`src/rtl/debounce_bank.sv`:
```
// Multi-channel button debouncer with press/release pulses and typematic auto-repeat.
// Each channel: optional inversion, 2-FF synchroniser, debounce counter, repeat FSM.
module debounce_bank #(
  parameter int             N               = 4,
  parameter int             CTR_WIDTH       = 16,
  parameter logic [N-1:0]   ACTIVE_LOW_MASK = '0,
  parameter bit             REPEAT_EN       = 1'b1,
  parameter int             REPEAT_DELAY    = 2**22,
  parameter int             REPEAT_PERIOD   = 2**20
) (
  input  logic         clk,
  input  logic         rst_n,
  input  logic [N-1:0] noisy,
  output logic [N-1:0] clean,
  output logic [N-1:0] press_p,
  output logic [N-1:0] release_p,
  output logic [N-1:0] repeat_p
);

  localparam int RMAX = (REPEAT_DELAY > REPEAT_PERIOD) ? REPEAT_DELAY : REPEAT_PERIOD;
  localparam int RW   = (RMAX > 1) ? $clog2(RMAX) : 1;
  localparam logic [RW-1:0] DLY_LAST = RW'(REPEAT_DELAY - 1);
  localparam logic [RW-1:0] PER_LAST = RW'(REPEAT_PERIOD - 1);

  // state | meaning
  // IDLE  | button released, no repeat timing
  // HOLD  | accepted press, waiting REPEAT_DELAY for the first repeat
  // RPT   | repeating every REPEAT_PERIOD cycles
  typedef enum logic [1:0] {IDLE, HOLD, RPT} rpt_state_e;

  logic [N-1:0] s0, s1;

  always_ff @(posedge clk or negedge rst_n) begin
    if (!rst_n) begin
      s0 <= '0;
      s1 <= '0;
    end else begin
      s0 <= noisy ^ ACTIVE_LOW_MASK;
      s1 <= s0;
    end
  end

  for (genvar i = 0; i < N; i++) begin : g_ch
    logic [CTR_WIDTH-1:0] cnt_q;
    logic                 clean_q, press_q, rel_q, rpt_q;
    logic                 accept, rise, fall;
    rpt_state_e           state_q, state_d;
    logic [RW-1:0]        rcnt_q, rcnt_d;
    logic                 fire;

    assign accept = (s1[i] != clean_q) && (&cnt_q);
    assign rise   = accept & s1[i];
    assign fall   = accept & ~s1[i];

    always_ff @(posedge clk or negedge rst_n) begin
      if (!rst_n) begin
        cnt_q   <= '0;
        clean_q <= 1'b0;
        press_q <= 1'b0;
        rel_q   <= 1'b0;
      end else begin
        press_q <= rise;
        rel_q   <= fall;
        if (s1[i] == clean_q) begin
          cnt_q <= '0;
        end else if (accept) begin
          clean_q <= s1[i];
          cnt_q   <= '0;
        end else begin
          cnt_q <= cnt_q + 1'b1;
        end
      end
    end

    always_ff @(posedge clk or negedge rst_n) begin
      if (!rst_n) begin
        state_q <= IDLE;
        rcnt_q  <= '0;
        rpt_q   <= 1'b0;
      end else begin
        state_q <= state_d;
        rcnt_q  <= rcnt_d;
        rpt_q   <= fire;
      end
    end

    // An accepted fall wins over a repeat due on the same edge.
    always_comb begin
      state_d = state_q;
      rcnt_d  = rcnt_q;
      fire    = 1'b0;
      case (state_q)
        IDLE: begin
          if (rise) begin
            state_d = HOLD;
            rcnt_d  = '0;
          end
        end
        HOLD: begin
          if (fall) begin
            state_d = IDLE;
            rcnt_d  = '0;
          end else if (rcnt_q == DLY_LAST) begin
            if (REPEAT_EN) begin
              fire    = 1'b1;
              state_d = RPT;
              rcnt_d  = '0;
            end
          end else begin
            rcnt_d = rcnt_q + 1'b1;
          end
        end
        RPT: begin
          if (fall) begin
            state_d = IDLE;
            rcnt_d  = '0;
          end else if (rcnt_q == PER_LAST) begin
            fire   = 1'b1;
            rcnt_d = '0;
          end else begin
            rcnt_d = rcnt_q + 1'b1;
          end
        end
        default: begin
          state_d = IDLE;
          rcnt_d  = '0;
        end
      endcase
    end

    assign clean[i]     = clean_q;
    assign press_p[i]   = press_q;
    assign release_p[i] = rel_q;
    assign repeat_p[i]  = rpt_q;
  end

endmodule

```
`config.mk`:
```
export PLATFORM = ihp-sg13g2
export DESIGN_NAME = debounce_bank
export DESIGN_NICKNAME = d
export VERILOG_FILES = /design/src/rtl/debounce_bank.sv
export SDC_FILE = /design/constraint.sdc
export NUM_CORES = 1
export LEC_CHECK = 0
export BUFFER_PORTS_ARGS = -buffer_cell sg13g2_buf_4
export CORE_MARGIN = 22
export CORE_UTILIZATION = 55
export CTS_BUF_LIST = sg13g2_buf_16
export CTS_CLUSTER_DIAMETER = 60
export DETAILED_ROUTE_END_ITERATION = 8
export MAX_ROUTING_LAYER = Metal4
export PLACE_DENSITY = 0.8
export SYNTH_ARGS = -nofsm -noshare
export SYNTH_HDL_FRONTEND = slang
export SYNTH_SLANG_ARGS = --single-unit
```
`constraint.sdc`:
```
create_clock -name clk -period 2 [get_ports clk]
set_input_delay 0 -clock clk [delete_from_list [all_inputs] [get_ports clk]]
set_output_delay 0 -clock clk [all_outputs]
set_load 0.01 [all_outputs]
```
* Word-level counts from Yosys, hierarchy flattened
Cells that the tools add are included.
** Cells by class
- Equal/unequal tests :: 36
- Reductions and logical operators :: 20
- $add $sub $neg :: 8
- Bitwise logic cells :: 16
- Mux-type cells :: 72
** Operator list (number)
- $mux W22 :: 20
- $pmux W22 S3 :: 4
- $mux W16 :: 8
- $add A22 B1 Y22 const B :: 4
- $eq A22 B20 Y1 const B :: 4
- $eq A22 B22 Y1 const B :: 4
- $add A16 B1 Y16 const B :: 4
- $reduce_and A16 Y1 :: 4
- $mux W2 :: 16
- $pmux W2 S3 :: 4
- $mux W1 :: 16
- $ne A2 B2 Y1 const B :: 8
- $ne A3 B3 Y1 const B :: 4
- $reduce_and A3 Y1 :: 4
- $and A1 B1 Y1 :: 8
- $eq A2 B1 Y1 const B :: 4
- $eq A2 B2 Y1 const B :: 4
- $logic_not A2 Y1 :: 4
- $not A1 Y1 :: 8
- $pmux W1 S2 :: 4
- $reduce_and A2 Y1 :: 4
- $eq A1 B1 Y1 :: 4
- $logic_and A1 B1 Y1 :: 4
- $ne A1 B1 Y1 :: 4
** Storage, ports and cells
- Output and inout port bits :: 16
- Input port bits :: 6
- Word-level logic and storage cells :: 182
- Bits in registers :: 184

* Longest topological paths before layout
Gate-level depths: netlist of run 1.
- Depth in word-level cells :: 5
- Depth in mapped cells :: 10
- Gate-level depth less buffers :: 6

* Least setup slack after synthesis of run 1
Ideal clock, no wire load.
- Path kind :: flip-flop to flip-flop
- Start point :: register g_ch[1].cnt_q[0]
- End point :: register g_ch[1].rcnt_q[10]
- Slack :: 0.673 ns
- Arrival time :: 1.205 ns
- Setup time :: 0.122 ns
- Period minus slack after synthesis :: 1.327 ns
- Path buffers :: 5
- Data required time :: 1.878 ns
- Cell stages (with the launch flop) :: 11
- Cell sequence :: dfrbpq_1 > buf_2 > and4_1 > buf_1 > and4_1 > buf_4 > and3_1 > buf_4 > buf_4 > nor3_1 > mux2_1
** On the way
- Word-level cells in the longest chain between the ends :: 5
- Elaborated cells between the ends (all ways) :: 8
- Those cells by class :: 1 x eq/ne; 3 x mux; 2 x bitwise; 2 x reduce/logical
** RTL lines
- start, declared :: line 44 : logic [CTR_WIDTH-1:0] cnt_q;
- start signal, assigned :: line 70 : cnt_q <= cnt_q + 1'b1;
- $reduce_and A16 Y1 * :: line 51 : assign accept = (s1[i] != clean_q) && (&cnt_q);
- $logic_and A1 B1 Y1 * :: line 51
- $and A1 B1 Y1 :: line 53 : assign fall = accept & ~s1[i];
- $mux W22 (on tied branches) :: line 114, 100
- $pmux W22 S3 :: line 92 : case (state_q)
- end signal, assigned :: line 82 : rcnt_q <= rcnt_d;
- end, declared :: line 48 : logic [RW-1:0] rcnt_q, rcnt_d;
Every way passes the cells marked *; elsewhere a longest branch is shown, timed or not.
A chain may end at the register's enable or synchronous reset.

* Final worst setup path of run 1
- Start point :: register g_ch[0].cnt_q[0]
- End point :: register g_ch[0].rcnt_q[13]
** On the way
- Word-level cells in the longest chain between the ends :: 5
- Elaborated cells between the ends (all ways) :: 8
- Those cells by class :: 1 x eq/ne; 3 x mux; 2 x bitwise; 2 x reduce/logical
** RTL lines (line)
- start, declared :: 44
- start signal, assigned :: 70
- $reduce_and A16 Y1 * :: 51
- $logic_and A1 B1 Y1 * :: 51
- $and A1 B1 Y1 :: 53
- $mux W22 (on tied branches) :: 114, 100
- $pmux W22 S3 :: 92
- end signal, assigned :: 82
- end, declared :: 48
Marks and branches as above.

==> reports/results.ini, run 1 <==
[place]
hpwlAfterDp_mm = 18.45
placedCellCount = 1121
numPortBuffers = 21
routabilityCongestion = 0.5884
placed_area_um2 = 18210

[logic_synthesis]
postSynthCellCount = 1106
synthTopCellsByArea = dfrbpq_1 (50%), nor3_1 (4.7%), nor2_1 (4.4%), mux2_1 (4.3%), a21oi_1 (3.3%)
synth.ff_latch_count = 184
synth_most_common_cell = dfrbpq_1
ys_types = 33
ys_seq_area_share_pct = 49.77
synthesis.nets = 1112
synth_top_area_share_pct = 49.77
synth.yosys.warnings = 1
ys.flop_type = dfrbpq_1
yosys-top-cells-count = dfrbpq_1 (184), nor2_1 (110), nor3_1 (94), nand2_1 (67)
synth_area_um2 = 18110
postSynthAreaPerCell_um2 = 16.38
yosys.area.top_type = dfrbpq_1

[setup_path]
r2r_cells = 6
critPathArrivalTime_ns = 1.80
crit_type = reg -> reg
crit_fanout = 7
r2r-start = g_ch[0].cnt_q[0]$_DFF_PN0_
cp-start-kind = flop
cp-end-kind = flop
required_ns = 2.16
max_stage_delay_ns = 0.37
crit_path_top_delay_cell = nor4_2
crit_chain = nand4_1 > nor4_2 > a22oi_1 > buf_1 > or4_1 > o21ai_1
critPathLaunch = g_ch[0].cnt_q[0]$_DFF_PN0_

[job]
drv_cap = 0

[clock_tree]
cts_tree = done
cts_max_path_buffers = 3
clk_pin_slew_ns = 0.02
clock-sinks = 184
cts.htree.levels = 5
cts_inserted_buffers = 49
cts_setup_buffers = 0
clk_latency_ns = 0.29
root_buffer = buf_16

[routing]
drtIter0Drc = 422
drt-pass1-iter-count = 5
ant_nets = 0
wl_per_cell_um = 22.73
wirelength_mm = 26.86
remaining_drc_errors = 0
num_vias = 7820
routed_via_density = 6.616

[min_path]
holdCritPathClass = in -> async

[die]
io_pins = 22
core_area_um2 = 32150
start_util_pct = 56.34
tap_cells = 0
die_w_um = 225.5
rows = 47
die_area_um2 = 50840
dieHeight_um = 225.5

[power_and_ir_drop]
peakVddDrop_uv = 10130
power-per-cell-area_nw_per_um2 = 488.6
p_leak_nw = 870.4
power.total_w = 0.01004

[global_route]
grt_overflow = 0
grt_usage_pct = 9.926
antenna_found_initial = 0
grt_pass1_wl_mm = 45.67
grt_pass1_vias = 7800
grt_max_degree = 17

[layout]
area_growth_syn_to_layout_pct = 13.43
fin_area_um2 = 20550
diodes = 0
final_util_pct = 63.91
fin_cells = 1182
drive_gt1_share_pct = 6.684
multi_input_area_um2 = 7893
nFillCells = 1499
final_nets = 1182
regArea_um2 = 9014

[sta]
fmax_mhz = 610.5
setup_tns_ns = 0
drv_fanout = 1
clock_skew_ns = 0.005552
finalHoldViolCount = 0
slew_violations = 0
maxSlewHeadroom_pct = 83.93
tightest_slew_ns = 0.4029
min_period_ns = 1.638
setup_viol = 0
rsz0062_at_grt = no
min_period_over_period_pct = 81.89

[status]
outcome = finished, violations left
violations = max-fanout violations

==> cell type report <==
type                            instances  share of cell area (%)
Clock buffer                           49                   10.82
Clock inverter                          8                  0.2119
Inverter                               66                   1.757
Timing Repair Buffer                  113                   4.928
Multi-Input combinational cell        762                   38.41
Sequential cell                       184                   43.87
==> where the power goes <==
| group | switching, W | internal (W) |
|---|---|---|
| Combinational | 0.0000726 | 0.0000350 |
| Clock | 0.00134 | 0.00356 |
| Sequential | 0.0000191 | 0.00501 |
| Total | 0.00143 | 0.00861 |
==> placed cells by master (no fill, tap or decap), types with 14 or more instances in the layout <==
cell type	instances
a21oi_1	65
and2_1	24
and4_1	29
buf_1	86
buf_16	49
buf_4	21
dfrbpq_1	184
inv_1	73
mux2_1	43
nand2_1	67
nand2b_1	14
nand3_1	51
nand4_1	49
nor2_1	110
nor3_1	94
o21ai_1	52
or3_1	22
xnor2_1	25
xor2_1	37
==> stage by stage <==
stage | setup WS [ns] | hold WS (ns)
2_1_floorplan | 0.6728 | 0.03223
3_3_place_gp | 0.4239 | 0.09249
3_5_place_dp | 0.3554 | 0.09235
4_1_cts | 0.3354 | 0.09894
5_1_grt | 0.2121 | 0.1057
6_report | 0.3621 | 0.1052
==> sequential cells by signal, indices dropped and copies added, names as in the netlist <==
name          cells
g_ch.clean_q      4
g_ch.cnt_q       64
g_ch.press_q      4
g_ch.rcnt_q      88
g_ch.rel_q        4
g_ch.rpt_q        4
g_ch.state_q      8
s0                4
s1                4
==> logic make-up (layout without fill, tap and decap cells) <==
| logic type | after synthesis | count (layout) | share of synthesized area, % |
|---|---|---|---|
| xor gates and xnor gates | 62 | 62 | 4.968 |
| buffers and inverters | 160 | 236 | 6.661 |
| DFF | 184 | 184 | 49.77 |
| AOI/OAI and AO/OA | 132 | 132 | 6.891 |
| muxes | 43 | 43 | 4.307 |
| and+or+nand+nor | 525 | 525 | 27.41 |
==> layer usage <==
| metal | vias up | GRT usage, % | wire length [um] |
|---|---|---|---|
| Metal5 | - | - | 0 |
| Metal4 | 0 | 0.08654 | 758 |
| Metal3 | 166 | 10.67 | 11170 |
| Metal2 | 3547 | 18.80 | 14940 |
| Metal1 | 4107 | - | - |
==> final timing paths <==
check	end	slack (ns)
max reg2reg	g_ch[0].rcnt_q[13]$_DFFE_PN0P_	0.36
max in group asynchronous	g_ch[0].cnt_q[13]$_DFF_PN0_	1.36
min reg2reg	s1[3]$_DFF_PN0_	0.19
min in group clk	s0[2]$_DFF_PN0_	0.18
max	g_ch[0].rcnt_q[13]$_DFFE_PN0P_	0.36
min	g_ch[3].cnt_q[5]$_DFF_PN0_	0.11
==> worst max-delay path: cells and delay by family (launching register included) <==
kind,cells,cell delay [ns]
AND/OR/NAND/NOR,3,0.72
AO/OA/AOI/OAI,2,0.37
flip-flops,1,0.24
buffers and inverters,1,0.17
==> repair_timing <==
action | in CTS | in global routing
hold endpoints to repair | 4 | 0
endpoints found under the setup margin | 0 | 0
hold buffers | 4 | 0
gates resized for setup | 0 | 0
(Power assumes the default switching activity.)
==> run 2: changes to the inputs <==
- PLACE_DENSITY: 0.8 -> 0.83
- clock period: 2 -> 1.5 ns (I/O delays scaled with it)
==> reports/results.ini, run 2 (synthesis gave the netlist of run 1 again) <==
[global_route]
grt_max_degree = 17
grt_usage_pct = 10.49
grt_pass1_wl_mm = 47.66
grt_overflow = 0
antenna_found_initial = 0
grt_pass1_vias = 7916

[place]
numPortBuffers = 21
hpwlAfterDp_mm = 20.07
routabilityCongestion = 0.5876

[clock_tree]
root_buffer = buf_16
cts.htree.levels = 5
clk_latency_ns = 0.29
cts_tree = done
clk_pin_slew_ns = 0.02
cts_max_path_buffers = 3
clock-sinks = 184
cts_inserted_buffers = 49

[die]
core_area_um2 = 32150
rows = 47
start_util_pct = 56.34
die_w_um = 225.5
dieHeight_um = 225.5
die_area_um2 = 50840
tap_cells = 0
io_pins = 22

[routing]
wirelength_mm = 28.98
remaining_drc_errors = 0
wl_per_cell_um = 23.56
drt-pass1-iter-count = 5
routed_via_density = 6.627
ant_nets = 0
drtIter0Drc = 442
num_vias = 8151

[setup_path]
crit_type = reg -> reg
max_stage_delay_ns = 0.24
critPathArrivalTime_ns = 1.59
crit_chain = and4_1 > and4_1 > and3_1 > buf_1 > nor3_1 > mux2_1
crit_path_frequent_cell = and4_1
cp-end-kind = flop
required_ns = 1.67
cp-start-kind = flop
crit_fanout = 8
crit_path_top_delay_cell = and4_1

[power_and_ir_drop]
clkPwrFrac_pct = 48.9
seqPwrFrac_pct = 50.0
p_leak_nw = 849.1
internal_power_w = 0.01148
peakVddDrop_uv = 9578
power.total_w = 0.01341
p_sw_share_pct = 14.41
comb_power_share_pct = 1.2
p_switching_w = 0.001933
power-per-cell-area_nw_per_um2 = 637.5

[layout]
final_util_pct = 65.44
reg_top3 = g_ch.rcnt_q: 88 flops, g_ch.cnt_q: 64 flops, g_ch.state_q: 8 flops
drive_gt1_share_pct = 8.211
layout_commonest_cell = dfrbpq_1
largest_reg_flops = 88
mostFrequentLayoutCells = dfrbpq_1 (184), buf_1 (117), nor2_1 (110)
final_nets = 1230
regMostFlops = g_ch.rcnt_q
diodes = 0
area_growth_syn_to_layout_pct = 16.16

[sta]
finalHoldViolCount = 0
fmax_mhz = 702.0
clock_skew_ns = 0.003615
rsz0062_at_grt = no
min_period_ns = 1.424
slew_violations = 0
setup_tns_ns = 0
setup_viol = 0
maxSlewHeadroom_pct = 85.46
drv_fanout = 1
min_period_over_period_pct = 94.96
tightest_slew_ns = 0.3646

[status]
violations = max-fanout violations
outcome = finished, violations left

[job]
drv_cap = 0

[min_path]
holdCritPathClass = in -> reg

[run 2: final cells by class]
| cell class | instances | area, um2 |
|---|---|---|
| Fill cell | 1457 | 11110 |
| Sequential cell | 184 | 9014 |
| Multi-Input combinational cell | 762 | 7940 |
| Clock buffer | 49 | 2223 |
| Timing Repair Buffer | 161 | 1459 |
| Inverter | 66 | 361.1 |
| Clock inverter | 8 | 43.55 |
[run 2: path summary, 6_finish.rpt]
kind | startpoint | to | slack, ns | depth (start not counted)
max | g_ch[1].cnt_q[2]$_DFF_PN0_ | g_ch[1].rcnt_q[3]$_DFFE_PN0P_ | 0.08 | 6
max in group asynchronous | rst_n | g_ch[2].cnt_q[12]$_DFF_PN0_ | 0.62 | 4
min | noisy[0] | s0[0]$_DFF_PN0_ | 0.18 | 2
min in group asynchronous | rst_n | g_ch[3].rcnt_q[5]$_DFFE_PN0P_ | 0.32 | 2
max reg2reg | g_ch[1].cnt_q[2]$_DFF_PN0_ | g_ch[1].rcnt_q[3]$_DFFE_PN0P_ | 0.08 | 6
min reg2reg | s0[2]$_DFF_PN0_ | s1[2]$_DFF_PN0_ | 0.19 | 0
[run 2: per-layer routing]
| layer | vias up | routed length, um | GRT usage, % |
|---|---|---|---|
| Metal1 | 4193 | - | - |
| Metal5 | - | 0 | - |
| Metal3 | 242 | 11520 | 10.75 |
| Metal4 | 0 | 1150 | 0.09519 |
| Metal2 | 3716 | 16310 | 20.54 |
[run 2: repair_timing]
action | CTS | global route
pin swaps | 1 | 2
setup buffers | 2 | 4
endpoints found under the setup margin | 2 | 32
gates resized for setup | 0 | 7
hold buffers | 5 | 0
hold endpoints to repair | 5 | 0
[run 2: power by group through the flow]
| stage | Clock, W | Sequential [W] | Combinational (W) |
|---|---|---|---|
| global placement | 0 | 0.00675 | 0.000149 |
| CTS | 0.00660 | 0.00670 | 0.000161 |
| finish | 0.00655 | 0.00670 | 0.000158 |
| global route | 0.00681 | 0.00670 | 0.000175 |
| floorplan | 0 | 0.00675 | 0.0000498 |
| detailed placement | 0 | 0.00675 | 0.000151 |
[run 2: metrics by stage]
step	worst slack [ns]	hold WS, ns	instance area, um2	cells
floorplan	0.1728	0.03223	18110	1106
global placement	0.1345	0.09249	18590	1162
detailed placement	0.02828	0.09208	18590	1162
CTS	0.004618	0.1485	20960	1226
global route	0.002278	0.1466	21040	1230
finish	0.07556	0.1813	21040	1230
[run 2: worst max-delay path, delay by kind of cell, from the launching register on]
family                 cells  cell delay (ns)
buffers and inverters      1             0.20
AND/OR/NAND/NOR            4             0.78
flip-flops                 1             0.21
multiplexers               1             0.11
==> run 3: changes to the inputs <==
- PLACE_DENSITY: 0.83 -> 0.8
- TNS_END_PERCENT: default -> 100
- clock period: 1.5 -> 1.67 ns (I/O delays scaled with it)
==> reports/results.ini, run 3 (synthesis gave the netlist of run 1 again) <==
[status]
outcome = finished, violations left
violations = max-fanout violations

[sta]
maxSlewHeadroom_pct = 84.28
fmax_mhz = 647.8
setup_viol = 0
drv_fanout = 1
finalHoldViolCount = 0
min_period_over_period_pct = 92.44
min_period_ns = 1.544
clock_skew_ns = 0.01458
rsz0062_at_grt = no
tightest_slew_ns = 0.3943
setup_tns_ns = 0
slew_violations = 0

[power_and_ir_drop]
peakVddDrop_uv = 7960
power-per-cell-area_nw_per_um2 = 580.5
p_leak_nw = 861.7

[setup_path]
required_ns = 1.83
crit_family = simple AND/OR/NAND/NOR gates
max_stage_delay_ns = 0.34
crit_type = reg -> reg
r2r_cells = 7
cp-end-kind = flop
cp_num_cells = 7
critPathArrivalTime_ns = 1.70
crit_path_top_delay_cell = nor4_2
crit_fanout = 8
crit_path_frequent_cell = buf_1
crit_chain = nand4_1 > nor4_2 > a22oi_1 > buf_1 > buf_1 > or4_1 > o21ai_1
path_buf_inv = 2
cp-start-kind = flop

[global_route]
grt_pass1_wl_mm = 46.56
grt_overflow = 0
grt_pass1_vias = 7842
gr-usage-metal3_pct = 10.69
use_metal4_pct = 0.02596
busiest_layer = Metal2
antenna_found_initial = 0
grt_max_degree = 17
metal2_usage_pct = 19.71
grt_usage_pct = 10.19

[place]
routabilityCongestion = 0.5880
placedCellCount = 1144
hpwlAfterDp_mm = 19.38
numPortBuffers = 21

[layout]
final_nets = 1205
nFillCells = 1497
area_growth_syn_to_layout_pct = 14.49
fin_cells = 1205
drive_gt1_share_pct = 6.971
layout_commonest_cell = dfrbpq_1
reg_top3 = g_ch.rcnt_q: 88 flops, g_ch.cnt_q: 64 flops, g_ch.state_q: 8 flops
largest_reg_flops = 88
final_util_pct = 64.51
mostFrequentLayoutCells = dfrbpq_1 (184), nor2_1 (110), buf_1 (105)
regMostFlops = g_ch.rcnt_q
diodes = 0

[routing]
ant_nets = 0
remaining_drc_errors = 0
drt-pass1-iter-count = 4
routed_via_density = 6.526
wirelength_mm = 27.84
drtIter0Drc = 508
num_vias = 7864
wl_per_cell_um = 23.11

[die]
die_area_um2 = 50840
core_area_um2 = 32150
rows = 47
die_w_um = 225.5
io_pins = 22
dieHeight_um = 225.5
start_util_pct = 56.34
tap_cells = 0

[job]
drv_cap = 0

[clock_tree]
cts_max_path_buffers = 3
cts.htree.levels = 5
clk_latency_ns = 0.30
clock-sinks = 184
cts_setup_buffers = 0
clk_pin_slew_ns = 0.02
root_buffer = buf_16
cts_inserted_buffers = 49
cts_tree = done

[min_path]
holdCritPathClass = in -> async

-- run 3: worst paths after layout --
check	start	to	slack (ns)
max in group asynchronous	rst_n	g_ch[1].rcnt_q[21]$_DFFE_PN0P_	1.16
min in group clk	noisy[2]	s0[2]$_DFF_PN0_	0.17
min	rst_n	g_ch[3].rcnt_q[5]$_DFFE_PN0P_	0.05
max	g_ch[0].cnt_q[10]$_DFF_PN0_	g_ch[0].rcnt_q[13]$_DFFE_PN0P_	0.13
max reg2reg	g_ch[0].cnt_q[10]$_DFF_PN0_	g_ch[0].rcnt_q[13]$_DFFE_PN0P_	0.13
min reg2reg	s0[2]$_DFF_PN0_	s1[2]$_DFF_PN0_	0.19
-- run 3: final cells by class --
cell class	count	area, um2	area share [%]
multi-input combinational	762	7900	38.09
clock inverter	8	43.55	0.2100
inverter	66	361.1	1.741
clock buffer	49	2223	10.72
sequential	184	9014	43.46
timing repair buffer	136	1198	5.774
-- run 3: report_power, final --
group          total [W]  internal [W]  switching, W
Clock            0.00588       0.00426       0.00162
Combinational   0.000134     0.0000446     0.0000893
Sequential       0.00603       0.00600     0.0000223
Total             0.0120        0.0103       0.00173
-- run 3: repair_timing --
action / CTS / global route
hold endpoints to repair: 4 / 0
hold buffers: 4 / 0
resized for setup: 0 / 1
endpoints found under the setup margin: 0 / 3
-- run 3: worst reg2reg max path, delay by kind of cell, from the launching register on --
| family | cells | stage delay, ns |
|---|---|---|
| buf+inv | 2 | 0.32 |
| simple gates | 3 | 0.67 |
| compound gates | 2 | 0.18 |
| flops | 1 | 0.24 |
-- run 3: layer usage --
layer,up-vias,wire length (um)
Metal4,0,663
Metal1,4162,-
Metal5,-,0
Metal3,154,11350
Metal2,3548,15830
-- run 3: stage by stage --
stage          instance area (um2)  total power [W]  hold WS, ns  worst slack [ns]
2_1_floorplan                18110         0.006107      0.03223            0.3428
3_3_place_gp                 18400         0.006191      0.09206            0.2376
3_5_place_dp                 18400         0.006196      0.09225            0.1678
4_1_cts                      20730          0.01208      0.03932            0.1207
5_1_grt                      20740          0.01227      0.04586          0.003448
6_report                     20740          0.01204      0.04707            0.1263
